`src/rtl/adc_feeder_pkg.sv`:
```
// Shared constants for the ADC sample feeder: data widths, FSM encoding
// and a saturating increment for the drop counter.
package adc_feeder_pkg;

    localparam int ADC_W  = 21;
    localparam int DROP_W = 8;

    localparam logic [1:0] ST_IDLE  = 2'd0;
    localparam logic [1:0] ST_ISSUE = 2'd1;
    localparam logic [1:0] ST_WAIT  = 2'd2;
    localparam logic [1:0] ST_GAP   = 2'd3;

    function automatic logic [DROP_W-1:0] sat_inc(input logic [DROP_W-1:0] value);
        return (&value) ? value : value + 1'b1;
    endfunction

endpackage

```
`src/rtl/adc_sample_fifo.sv`:
```
// Single-clock sample FIFO with a registered occupancy count. The caller only
// asserts push when there is room (or a pop frees a slot in the same cycle).
module adc_sample_fifo
    import adc_feeder_pkg::*;
#(
    parameter int DEPTH = 16,
    parameter int WIDTH = ADC_W
) (
    input  logic                     clk,
    input  logic                     reset,
    input  logic                     push,
    input  logic                     pop,
    input  logic [WIDTH-1:0]         wdata,
    output logic [WIDTH-1:0]         rdata,
    output logic                     full,
    output logic                     empty,
    output logic [$clog2(DEPTH):0]   level
);

    localparam int AW = $clog2(DEPTH);
    localparam logic [AW:0] FULL_LEVEL = (AW + 1)'(DEPTH);

    logic [WIDTH-1:0] mem [DEPTH];
    logic [AW-1:0]    wr_ptr;
    logic [AW-1:0]    rd_ptr;

    // NOTE: the storage array has no reset; stale entries are never read
    // because level gates every pop, and leaving it unreset lets it map to RAM.
    always_ff @(posedge clk) begin
        if (push) begin
            mem[wr_ptr] <= wdata;
        end
    end

    // NOTE: all sequential state uses non-blocking assignments so every
    // register samples the pre-edge values regardless of statement order.
    always_ff @(posedge clk) begin
        if (reset) begin
            wr_ptr <= '0;
            rd_ptr <= '0;
            level  <= '0;
        end else begin
            if (push) wr_ptr <= wr_ptr + 1'b1;
            if (pop)  rd_ptr <= rd_ptr + 1'b1;
            case ({push, pop})
                2'b10:   level <= level + 1'b1;
                2'b01:   level <= level - 1'b1;
                default: level <= level;
            endcase
        end
    end

    assign rdata = mem[rd_ptr];
    assign full  = (level == FULL_LEVEL);
    assign empty = (level == '0);

endmodule

```
`src/rtl/adc_sample_feeder.sv`:
```
// Queues free-running ADC samples and hands them one at a time to the
// iterative correction engine, holding each sample stable until the next pop.
module adc_sample_feeder
    import adc_feeder_pkg::*;
#(
    parameter int DEPTH   = 16,
    parameter int TIMEOUT = 63,
    parameter int MIN_GAP = 1
) (
    input  logic                     sys_clk_i,
    input  logic                     reset_i,
    input  logic [ADC_W-1:0]         adc_data_i,
    input  logic                     adc_valid_i,
    input  logic                     engine_srdyo_i,
    input  logic                     clear_flags_i,
    output logic [ADC_W-1:0]         adc_correction_in,
    output logic                     srdyi,
    output logic                     busy_o,
    output logic [$clog2(DEPTH):0]   fifo_level_o,
    output logic                     overflow_o,
    output logic [DROP_W-1:0]        drop_count_o,
    output logic                     timeout_o
);

    localparam logic [7:0] WAIT_LAST = 8'(TIMEOUT - 1);
    localparam logic [2:0] GAP_LAST  = 3'((MIN_GAP > 0) ? MIN_GAP - 1 : 0);
    // With no gap configured the FSM returns straight to IDLE after WAIT.
    localparam logic [1:0] ST_AFTER  = (MIN_GAP > 0) ? ST_GAP : ST_IDLE;

    logic [1:0]       state;
    logic [7:0]       wait_cnt;
    logic [2:0]       gap_cnt;
    logic [ADC_W-1:0] head;
    logic             fifo_full;
    logic             fifo_empty;
    logic             pop;
    logic             push;
    logic             drop;
    logic             timed_out;

    // Pop decision uses the pre-push level, so a sample written this cycle waits one cycle.
    assign pop       = (state == ST_IDLE) && !fifo_empty;
    assign push      = adc_valid_i && (!fifo_full || pop);
    assign drop      = adc_valid_i && !push;
    assign timed_out = (state == ST_WAIT) && !engine_srdyo_i && (wait_cnt == WAIT_LAST);

    adc_sample_fifo #(
        .DEPTH (DEPTH),
        .WIDTH (ADC_W)
    ) u_fifo (
        .clk   (sys_clk_i),
        .reset (reset_i),
        .push  (push),
        .pop   (pop),
        .wdata (adc_data_i),
        .rdata (head),
        .full  (fifo_full),
        .empty (fifo_empty),
        .level (fifo_level_o)
    );

    always_ff @(posedge sys_clk_i) begin
        if (reset_i) begin
            state             <= ST_IDLE;
            wait_cnt          <= '0;
            gap_cnt           <= '0;
            adc_correction_in <= '0;
        end else begin
            case (state)
                ST_IDLE: begin
                    if (pop) begin
                        adc_correction_in <= head;
                        state             <= ST_ISSUE;
                    end
                end
                ST_ISSUE: begin
                    wait_cnt <= '0;
                    state    <= ST_WAIT;
                end
                ST_WAIT: begin
                    if (engine_srdyo_i || timed_out) begin
                        gap_cnt <= '0;
                        state   <= ST_AFTER;
                    end else begin
                        wait_cnt <= wait_cnt + 1'b1;
                    end
                end
                ST_GAP: begin
                    if (gap_cnt == GAP_LAST) begin
                        state <= ST_IDLE;
                    end else begin
                        gap_cnt <= gap_cnt + 1'b1;
                    end
                end
                default: state <= ST_IDLE;
            endcase
        end
    end

    // A clear coinciding with a drop still records that one drop.
    always_ff @(posedge sys_clk_i) begin
        if (reset_i) begin
            overflow_o   <= 1'b0;
            timeout_o    <= 1'b0;
            drop_count_o <= '0;
        end else if (clear_flags_i) begin
            overflow_o   <= drop;
            timeout_o    <= 1'b0;
            drop_count_o <= DROP_W'(drop);
        end else begin
            if (drop) begin
                overflow_o   <= 1'b1;
                drop_count_o <= sat_inc(drop_count_o);
            end
            if (timed_out) begin
                timeout_o <= 1'b1;
            end
        end
    end

    assign srdyi  = (state == ST_ISSUE);
    assign busy_o = (state == ST_ISSUE) || (state == ST_WAIT);

endmodule

```
`config.mk`:
```
export PLATFORM = asap7
export DESIGN_NAME = adc_sample_feeder
export DESIGN_NICKNAME = d
export VERILOG_FILES = /design/src/rtl/adc_feeder_pkg.sv /design/src/rtl/adc_sample_fifo.sv /design/src/rtl/adc_sample_feeder.sv
export SDC_FILE = /design/constraint.sdc
export NUM_CORES = 1
export LEC_CHECK = 0
export BUFFER_PORTS_ARGS = -buffer_cell BUFx2_ASAP7_75t_R
export CORE_MARGIN = 1
export CORE_UTILIZATION = 40
export CORNER = TC
export CTS_CLUSTER_SIZE = 30
export DETAILED_ROUTE_END_ITERATION = 12
export HOLD_SLACK_MARGIN = 10.0
export MAX_ROUTING_LAYER = M5
export SYNTH_ARGS = -nofsm -noshare
export SYNTH_HDL_FRONTEND = slang
export SYNTH_SLANG_ARGS = --single-unit
```
`constraint.sdc`:
```
# times in ps, capacitances in fF
create_clock -name sys_clk_i -period 330 [get_ports sys_clk_i]
set_input_delay 66 -clock sys_clk_i [delete_from_list [all_inputs] [get_ports sys_clk_i]]
set_output_delay 66 -clock sys_clk_i [all_outputs]
set_load 1 [all_outputs]
```
==> key figures, run 1 <==
Hold path
  – Hold WC Path Type: input port to flip-flop
  – HP Start: adc_data_i[10]

Critical path
  – CP Data Arrival Time: 405 ps
  – Required @ worst endpoint: 409 ps
  – Crit. End Element: flip-flop
  – CP max FO: 3
  – Worst R2R Start: u_fifo.level[0]$_SDFFE_PP0P_
  – Startpoint types: flip-flop
  – CP startpoint: u_fifo.level[0]$_SDFFE_PP0P_
  – CP Class: flip-flop to flip-flop

Route
  – DRC errors left: 0
  – DR iter-0 viols: 371
  – M3 wire len: 2.69 mm
  – Routed vias/inst: 7.61
  – DRT Wirelength: 5.71 mm
  – Per-cell routed wire length: 2.54 µm
  – M2 wire length: 2.52 mm
  – First-pass DRT Iterations: 4
  – Via count: 17100
  – M4 wire length: 412 µm
  – Final ANT Viol Nets: 0

Pwr
  – Leak: 263 nW
  – Maximum VDD drop: 5320 µV
  – Logic pwr share: 0.322
  – Pint: 3.15 mW
  – Total power: 4.55 mW
  – Register share of total power: 0.450
  – Pwr dens: 16300 nW/µm²
  – Clock power share: 0.227
  – NetSw: 1.40 mW
  – Sw frac: 0.308

Die
  – Die ar.: 776 µm²
  – Starting density of the core: 0.404
  – FP Rows: 95
  – Die width: 27.9 µm
  – Core area: 662 µm²
  – I/O Pins: 64
  – Die Height: 27.9 µm

Global routing
  – Global-route wire length before repair: 8.57 mm
  – Largest net degree at the start of global routing: 54
  – Vias in the first global route: 15200
  – Gr usage total: 0.113
  – Grt ovf: 0

Job
  – Max_cap viols: 0

Clock network
  – Clock sink total: 393
  – Clock Tree Buf Depth: 3
  – H-tree depth: 1
  – Clock Latency Late Sink: 98 ps
  – Clock Root Buffer: BUFx8
  – CTS Buf Count: 23
  – Clk pin slew, worst setup/hold paths: 22 ps
  – TritonCTS clock tree: built

Place
  – Post-Place Worst Slack: -0.801 ps
  – Placed insts: 2212
  – Cell Area, Placed: 269 µm²
  – Hpwl dp: 3.53 mm
  – I/O Buffers: 63
  – Gpl congestion: 0.571

Timing
  – Fin. Hold Viols: 0
  – Final min period: 326 ps
  – Hold slack final: 12.0 ps
  – Worst Tran Pin Value: 121 ps
  – F_max: 3070 MHz
  – Slew headroom: 0.623
  – Max Slew Vio Count: 0
  – Worst setup margin: 4.26 ps
  – RSZ-0062 raised after global routing: yes
  – Post-Route Setup TNS: 0 ps
  – Final Setup Violations: 0
  – Layout Skew: 12.2 ps
  – Final Cycle Share: 0.987

Yosys
  – YS warnings: 1
  – Synth async-reset ratio: 0
  – Yosys reg bits: 393
  – Sequential fraction of the synthesis area: 0.428
  – Post-synth top flop: DFFHQNx1
  – Post-Syn Area per Cell: 0.132 µm²
  – Most frequent cell after synthesis: DFFHQNx1
  – Top-area cell type share of the netlist area: 0.428
  – Synth cell count leaders: 393 x DFFHQNx1, 317 x NOR2x1, 242 x AO21x1
  – Cells after Synth: 2021
  – Largest cells by area after synthesis: DFFHQNx1 43%, NOR2x1 10%, AO21x1 7.9%, AO21x2 5.8%, OA211x2 5.1%
  – Post-Synthesis Cell Area: 268 µm²
  – Syn_nets: 2049
  – Yosys cell types: 40
  – Top cell type by total area after synthesis: DFFHQNx1

Final layout
  – Non-Filler Instances: 2254
  – Final net count: 2032
  – Final instance area: 279 µm²
  – Final Util: 0.421
  – P&R area growth vs syn: 4.15%
  – Diode count: 0
  – Fraction of layout cells with a size suffix above 1: 0.291

Outcome
  – Status: finished clean
## power by group through the flow
stage / combinational [mW] / clock, mW / sequential (mW)
after floorplan: 1.25 / 0 / 2.07
after global placement: 1.45 / 0 / 2.09
after detailed placement: 1.45 / 0 / 2.10
after CTS: 1.46 / 1.04 / 2.05
after global routing: 1.54 / 1.08 / 2.06
final: 1.46 / 1.03 / 2.05
## cell type report
cell class                      count  area (µm²)
Clock inverter                      9        1.06
Inverter                          151        6.66
Multi-Input combinational cell   1296         128
Tap cell                          238        6.94
Fill cell                        3178         383
Clock buffer                       28        7.93
Sequential cell                   393         115
Timing Repair Buffer              139        13.5
## path summary, 6_finish.rpt
| kind | slack [ps] | depth (start not counted) | to |
|---|---|---|---|
| worst max-delay path | 4 | 10 | u_fifo.level[3]$_SDFFE_PP0P_ |
| worst min-delay path | 12 | 2 | u_fifo.mem[3][10]$_DFFE_PP_ |
| worst max register to register | 4 | 10 | u_fifo.level[3]$_SDFFE_PP0P_ |
| worst min register to register | 52 | 1 | u_fifo.mem[14][15]$_DFFE_PP_ |
## logic make-up after synthesis
| group | synth area share |
|---|---|
| xor+xnor | 0.00670 |
| simple gates | 0.219 |
| buf+inv | 0.0942 |
| fa+ha+maj | 0.00153 |
| compound gates | 0.251 |
| flops | 0.428 |
## critical path, cell delays in order (launching register included)
cell,delay (ps)
DFFHQNx1,62
AND5x2,42
OR3x1,22
INVx2,15
FAx1,33
INVx1,21
FAx1,32
INVx1,14
AND4x1,22
OR3x1,32
AOI21x1,13
## flip-flops by register name, indices dropped and copies added, names as in the netlist
register           count
timeout_o              1
u_fifo.wr_ptr          4
state                  2
adc_correction_in     21
u_fifo.mem           336
gap_cnt                3
wait_cnt               8
drop_count_o           8
u_fifo.level           5
overflow_o             1
u_fifo.rd_ptr          4
## cell usage in the layout (no fill, tap or decap), drive strengths merged, types with 26 or more instances in the layout
cell type / n
AND2: 89
BUF: 167
OA21: 26
NOR2: 317
OA211: 118
OR3: 54
NAND2: 138
AND3: 36
INV: 159
AOI221: 36
AO21: 394
DFFHQN: 393
## metal layers
| metal | vias up | track usage | part of all wire |
|---|---|---|---|
| M7 | - | - | 0 |
| M6 | 0 | - | 0 |
| M5 | 0 | 0.0103 | 0.016 |
| M4 | 67 | 0.0131 | 0.072 |
| M3 | 754 | 0.175 | 0.47 |
| M2 | 9625 | 0.225 | 0.44 |
| M1 | 6701 | - | - |
## what timing repair did
item / 4_1_cts / 5_1_grt
setup endpoints to repair: 2 / 6
hold endpoints to repair: 6 / 0
resized for setup: 0 / 2
setup buffers: 1 / 1
hold buffers: 3 / 0
pin swaps: 2 / 1
Note: power is estimated with default switching activity, not from simulation.
==> run 2, diff against run 1 <==
--- a/config.mk
+++ b/config.mk
@@ -5,7 +5,9 @@
 export SDC_FILE = /design/constraint.sdc
 export NUM_CORES = 1
 export LEC_CHECK = 0
+export ABC_AREA = 1
 export BUFFER_PORTS_ARGS = -buffer_cell BUFx2_ASAP7_75t_R
+export CORE_ASPECT_RATIO = 0.6
 export CORE_MARGIN = 1
 export CORE_UTILIZATION = 40
 export CORNER = TC
==> run 2 against run 1 <==
  * The run now ends with negative setup slack unresolved
  * Synthesized cell count increased by 37%
  * Worst setup slack got worse by 11 ps
  * Non-clock buffer count grew 83
  * Count of clock-buffer cells in the layout up 8
==> key figures, run 2 <==
Final layout
  – Top reg by flops: u_fifo.mem
  – Filler cell count: 4083
  – Max FFs per register: 336
  – Final instance area: 371 µm²
  – Most common cell after layout, fill and taps aside: AOI21x1
  – Final net count: 2811
  – P&R area growth vs syn: 5.18%
  – Fraction of layout cells with a size suffix above 1: 0.279
  – Diode count: 0
  – Non-Filler Instances: 3010
  – Final Util: 0.427
  – Biggest regs: u_fifo.mem (336), adc_correction_in (21)
  – Commonest non-fill, non-tap cells in the layout: 466 x AOI21x1, 389 x DFFHQNx1, 374 x INVx1

Critical path
  – CP max stage delay: 58 ps
  – CP max FO: 30
  – Crit. End Element: flip-flop
  – Crit path capture: u_fifo.mem[5][9]$_DFFE_PP_
  – Worst R2R Path Depth: 9
  – Startpoint types: flip-flop
  – Register-to-register setup slack: -6 ps
  – Slowest-stage cell, CP: DFFHQNx1
  – CP startpoint: state[1]$_SDFFE_PP0P_
  – Critical path's most frequent cell: AOI21x1
  – CP Data Arrival Time: 416 ps
  – Worst-path cell chain: BUFx3 > BUFx3 > AOI21x1 > AOI21x1 > BUFx6f > AND3x4 > BUFx6f > AOI21x1 > NOR2x1
  – RR Endpoint: u_fifo.mem[5][9]$_DFFE_PP_
  – Crit path buffers/inverters: 4
  – Worst R2R Start: state[1]$_SDFFE_PP0P_
  – Crit. path cell count: 9
  – Required @ worst endpoint: 410 ps
  – CP Class: flip-flop to flip-flop
  – Top cell family by delay on the critical path: buffers and inverters

Outcome
  – Status: complete, but fails checks
  – Failing checks: negative setup slack

Timing
  – Post-Route Setup TNS: -65.9 ps
  – RSZ-0062 raised after global routing: yes
  – Final Setup Violations: 24
  – Fin. Hold Viols: 0
  – Slew headroom: 0.497
  – Layout Skew: 10.2 ps
  – Hold slack final: 15.7 ps
  – Worst Tran Pin Value: 161 ps
  – Final min period: 336 ps
  – Worst setup margin: -6.38 ps
  – Max Slew Vio Count: 0
  – F_max: 2970 MHz
  – Final Cycle Share: 1.02

Route
  – First-pass DRT Iterations: 4
  – DRC errors left: 0
  – Via count: 23000
  – Final ANT Viol Nets: 0
  – DR iter-0 viols: 314
  – DRT Wirelength: 8.38 mm
  – Per-cell routed wire length: 2.79 µm
  – Routed vias/inst: 7.63

Place
  – Placed insts: 2944
  – Post-Place Worst Slack: -0.688 ps
  – Cell Area, Placed: 355 µm²
  – Hpwl dp: 5.49 mm
  – Gpl congestion: 0.610
  – I/O Buffers: 63

Yosys
  – Largest family of logic cells by synthesized area: simple AND/OR/NAND/NOR gates
  – YS warnings: 1
  – Top cell type by total area after synthesis: DFFHQNx1
  – Post-synth top flop: DFFHQNx1
  – Largest cells by area after synthesis: DFFHQNx1 33%, AOI21x1 15%, NOR2x2 15%, NOR2x1 8.8%, INVx1 4.7%
  – Synth async-reset ratio: 0
  – Yosys cell types: 35
  – Sequential fraction of the synthesis area: 0.325
  – Fraction of the mapped netlist area in simple logic gates: 0.301
  – Cells after Synth: 2760
  – Compound-Gate Fraction of Synth Area: 0.252
  – Post-Synthesis Cell Area: 353 µm²
  – XOR/XNOR Fraction of Synth Area: 0.00273
  – Yosys reg bits: 393
  – Most frequent cell after synthesis: AOI21x1
  – Syn_nets: 2788
  – Post-Syn Area per Cell: 0.128 µm²
  – Top-area cell type share of the netlist area: 0.325
  – Adder-cell share of the synthesized area: 0.00116
  – Synth cell count leaders: 466 x AOI21x1, 393 x DFFHQNx1, 381 x INVx1

Clock network
  – Clock Tree Buf Depth: 3
  – H-tree depth: 1
  – Clock Latency Late Sink: 98 ps
  – Clock Root Buffer: BUFx8
  – CTS Buf Count: 22
  – Clk pin slew, worst setup/hold paths: 19 ps
  – Clock sink total: 393
  – TritonCTS clock tree: built

Pwr
  – Total power: 5.64 mW
  – NetSw: 2.16 mW
  – Clock power share: 0.201
  – Register share of total power: 0.354
  – Maximum VDD drop: 7860 µV
  – Pwr dens: 15200 nW/µm²
  – Leak: 343 nW
  – Sw frac: 0.384
  – Logic pwr share: 0.445
  – Pint: 3.48 mW

Global routing
  – Gr usage total: 0.130
  – Largest net degree at the start of global routing: 68
  – Global-route wire length before repair: 12.4 mm
  – Grt ovf: 0
  – Vias in the first global route: 20700

Die
  – Die Height: 25.0 µm
  – Die width: 40.3 µm
  – I/O Pins: 64
  – Die ar.: 1010 µm²
  – Starting density of the core: 0.406
  – FP Rows: 84
  – Core area: 868 µm²

Hold path
  – HP Start: engine_srdyo_i
  – Hold WC Path Type: input port to flip-flop

Job
  – Max_cap viols: 0
## run 2: how the worst min path moves through the flow
stage                                    end  slack (ps)  cells after the start
CTS                   timeout_o$_SDFFE_PP0P_          11                      4
global route          timeout_o$_SDFFE_PP0P_          12                      4
floorplan           wait_cnt[5]$_SDFFE_PP0P_          52                      1
finish                timeout_o$_SDFFE_PP0P_          16                      4
global placement    wait_cnt[5]$_SDFFE_PP0P_          53                      1
detailed placement  wait_cnt[5]$_SDFFE_PP0P_          54                      1
## run 2: power groups by stage
stage / sequential [mW] / combinational, mW / clock [mW]
3_5_place_dp: 2.06 / 2.45 / 0
3_3_place_gp: 2.06 / 2.43 / 0
6_report: 2.00 / 2.51 / 1.13
4_1_cts: 2.01 / 2.49 / 1.14
5_1_grt: 2.01 / 2.63 / 1.18
2_1_floorplan: 2.03 / 2.12 / 0
## run 2: cells by family after synthesis
group	count (synthesis)
xor gates and xnor gates	6
adders and majority gates	2
AOI/OAI and AO/OA	805
and+or+nand+nor	947
DFF	393
buffers and inverters	607
## run 2: per-layer routing
metal  up-vias  routed length [µm]  global-route usage
M7           -                   0                   -
M6           0                   0                   -
M5           0                 168              0.0123
M4         123                 632              0.0138
M3        1134                3920               0.197
M2       13100                3660               0.261
M1        8590                   -                   -
## run 2: worst register-to-register path: stages, from the launching register on
cell	delay [ps]
DFFHQNx1	58
BUFx3	23
BUFx3	17
AOI21x1	13
AOI21x1	27
BUFx6f	29
AND3x4	38
BUFx6f	34
AOI21x1	65
NOR2x1	16
## run 2: repair_timing
action / CTS / global route
setup endpoints to repair: 2 / 126
hold buffers: 3 / 0
cloned: 0 / 1
endpoints found under the hold margin: 4 / 0
resized for setup: 24 / 40
setup buffers: 8 / 14
pin swaps: 4 / 13
## run 2: cell type report
| cell class | count | area [µm²] | share of cell area |
|---|---|---|---|
| Sequential cell | 393 | 115 | 0.309 |
| Multi-Input combinational cell | 1760 | 197 | 0.532 |
| Clock buffer | 36 | 9.33 | 0.0252 |
| Inverter | 384 | 17.1 | 0.0460 |
| Timing Repair Buffer | 222 | 25.5 | 0.0689 |
| Clock inverter | 4 | 0.671 | 0.00181 |
| Tap cell | 211 | 6.15 | 0.0166 |
==> run 3, diff against run 2 <==
--- a/config.mk
+++ b/config.mk
@@ -7,8 +7,6 @@
 export LEC_CHECK = 0
 export ABC_AREA = 1
 export BUFFER_PORTS_ARGS = -buffer_cell BUFx2_ASAP7_75t_R
-export CORE_ASPECT_RATIO = 0.6
-export CORE_MARGIN = 1
 export CORE_UTILIZATION = 40
 export CORNER = TC
 export CTS_CLUSTER_SIZE = 30
==> run 3 against run 2 <==
  * The flow still finishes with violations (negative setup slack)
  * Global-route usage shrank 0.51 points
  * Design area shrank 0.37%
  * Sequential power is essentially flat
  * Count of clock-buffer cells in the layout shrank 1
  * Fmax shrank 5.1%
  * Power shrank 0.60%
  * Die area shrank 0.38%
  * Cell count grew 1.7%
  * Combinational power shrank 2%
  * Critical endpoint is now u_fifo.mem[9][14]$_DFFE_PP_
==> key figures, run 3 (synthesized netlist as in run 2, its figures left out) <==
Timing
  – Final Cycle Share: 1.07
  – Worst Tran Pin Value: 292 ps
  – Worst setup margin: -24.6 ps
  – Final min period: 355 ps
  – Max Slew Vio Count: 0
  – Slew headroom: 0.0883
  – Final Setup Violations: 27
  – F_max: 2820 MHz
  – Layout Skew: 11.8 ps
  – Fin. Hold Viols: 0
  – RSZ-0062 raised after global routing: yes

Route
  – DRC errors left: 0
  – First-pass DRT Iterations: 4
  – M3 wire len: 4.07 mm
  – Final ANT Viol Nets: 0
  – DR iter-0 viols: 249
  – M2 wire length: 3.26 mm
  – Per-cell routed wire length: 2.64 µm
  – Routed vias/inst: 7.33
  – DRT Wirelength: 8.07 mm
  – M4 wire length: 533 µm
  – Via count: 22500

Clock network
  – CTS Buf Count: 23
  – H-tree depth: 1
  – Clock Root Buffer: BUFx8
  – Clock sink total: 393
  – Clock Latency Late Sink: 99 ps
  – Clock Tree Buf Depth: 3
  – Clk pin slew, worst setup/hold paths: 17 ps
  – TritonCTS clock tree: built

Critical path
  – Crit path buffers/inverters: 2
  – Startpoint types: flip-flop
  – Worst R2R Path Depth: 5
  – Register-to-register setup slack: -25 ps
  – CP max stage delay: 69 ps
  – Crit. End Element: flip-flop
  – CP Class: flip-flop to flip-flop
  – Required @ worst endpoint: 413 ps
  – CP max FO: 46
  – Worst-path cell chain: INVx1 > AND2x2 > BUFx6f > AOI21x1 > NOR2x2
  – CP Data Arrival Time: 438 ps
  – Top cell family by delay on the critical path: flip-flops
  – Crit. path cell count: 5
  – Slowest-stage cell, CP: DFFHQNx1

Place
  – Gpl congestion: 0.607
  – Hpwl dp: 5.22 mm
  – I/O Buffers: 63
  – Post-Place Worst Slack: 2.47 ps

Final layout
  – Max FFs per register: 336
  – Final net count: 2800
  – Top reg by flops: u_fifo.mem
  – Final Util: 0.424
  – Fraction of layout cells with a size suffix above 1: 0.274
  – Most common cell after layout, fill and taps aside: AOI21x1
  – Biggest regs: u_fifo.mem (336), adc_correction_in (21)
  – Diode count: 0
  – Commonest non-fill, non-tap cells in the layout: 466 x AOI21x1, 389 x DFFHQNx1, 374 x INVx1
  – P&R area growth vs syn: 4.80%

Die
  – Die width: 31.7 µm
  – Core area: 872 µm²
  – FP Rows: 109
  – Die ar.: 1000 µm²
  – I/O Pins: 64
  – Starting density of the core: 0.404
  – Die Height: 31.7 µm

Hold path
  – Hold depth: 3
  – Hold WC Path Type: input port to flip-flop

Outcome
  – Failing checks: negative setup slack
  – Status: complete, but fails checks

Global routing
  – Global-route wire length before repair: 12.0 mm
  – Grt ovf: 0
  – Gr usage total: 0.125
  – Largest net degree at the start of global routing: 71
  – Vias in the first global route: 20800

Pwr
  – Maximum VDD drop: 7510 µV
  – Pwr dens: 15200 nW/µm²
  – Leak: 335 nW

Job
  – Max_cap viols: 0
run 3: cell count changes in the layout (fill, tap and decap cells not counted), sizes merged:
| cell | change |
|---|---|
| BUF | -13 |
| INV | +4 |
| CKINVDC | -1 |
run 3: cell type report:
type,count,area (µm²)
clock buffers,35,9.49
clock inverters,7,0.583
fillers,4245,503
inverters,384,17.0
multi-input cells,1760,197
flip-flops and latches,393,115
well taps,273,7.96
repair buffers,210,22.8
run 3: where the power goes:
| group | total [mW] | switching, mW | internal [mW] | leakage, nW |
|---|---|---|---|---|
| registers | 1.99 | 0.107 | 1.89 | 88.0 |
| clock network | 1.15 | 0.530 | 0.615 | 15.4 |
| logic | 2.47 | 1.51 | 0.959 | 232 |
| total | 5.61 | 2.15 | 3.46 | 335 |
run 3: worst reg2reg max path, delay by kind of cell (launching register included):
family / cells / stage delay [ps]
buf+inv: 2 / 70
flops: 1 / 69
simple gates: 2 / 63
compound gates: 1 / 138
run 3: timing repair:
action                                  4_1_cts  5_1_grt
endpoints found under the setup margin        3       46
pin swaps                                     6        8
setup buffers                                 7        9
resized for setup                             8       18
gates cloned                                  0        2
endpoints found under the hold margin         2        0
hold buffers                                  2        0
run 3: worst paths after layout:
path	startpoint	endpoint
worst max-delay path	u_fifo.wr_ptr[0]$_SDFFE_PP0P_	u_fifo.mem[9][14]$_DFFE_PP_
worst min-delay path	reset_i	timeout_o$_SDFFE_PP0P_
worst max register to register	u_fifo.wr_ptr[0]$_SDFFE_PP0P_	u_fifo.mem[9][14]$_DFFE_PP_
worst min register to register	wait_cnt[5]$_SDFFE_PP0P_	wait_cnt[5]$_SDFFE_PP0P_
run 3: per-stage QoR:
step / total power [mW] / TNS (ps) / std cells / hold WS (ps) / instance area [µm²]
finish: 5.61 / -368 / 3062 / 17.3 / 370
global route: 5.79 / -390 / 3062 / 14.6 / 370
CTS: 5.61 / 0 / 3051 / 11.5 / 368
detailed placement: 4.48 / 0 / 3000 / 54.2 / 357
global placement: 4.46 / 0 / 3000 / 53.9 / 357
floorplan: 4.14 / -47.7 / 2760 / 52.3 / 353
run 3: metal layers:
layer	part of all wire	vias to the layer above	global-route usage
M3	0.50	939	0.206
M7	0	-	-
M2	0.40	12900	0.228
M1	-	8569	-
M6	0	0	-
M5	0.026	0	0.0167
M4	0.066	88	0.0114
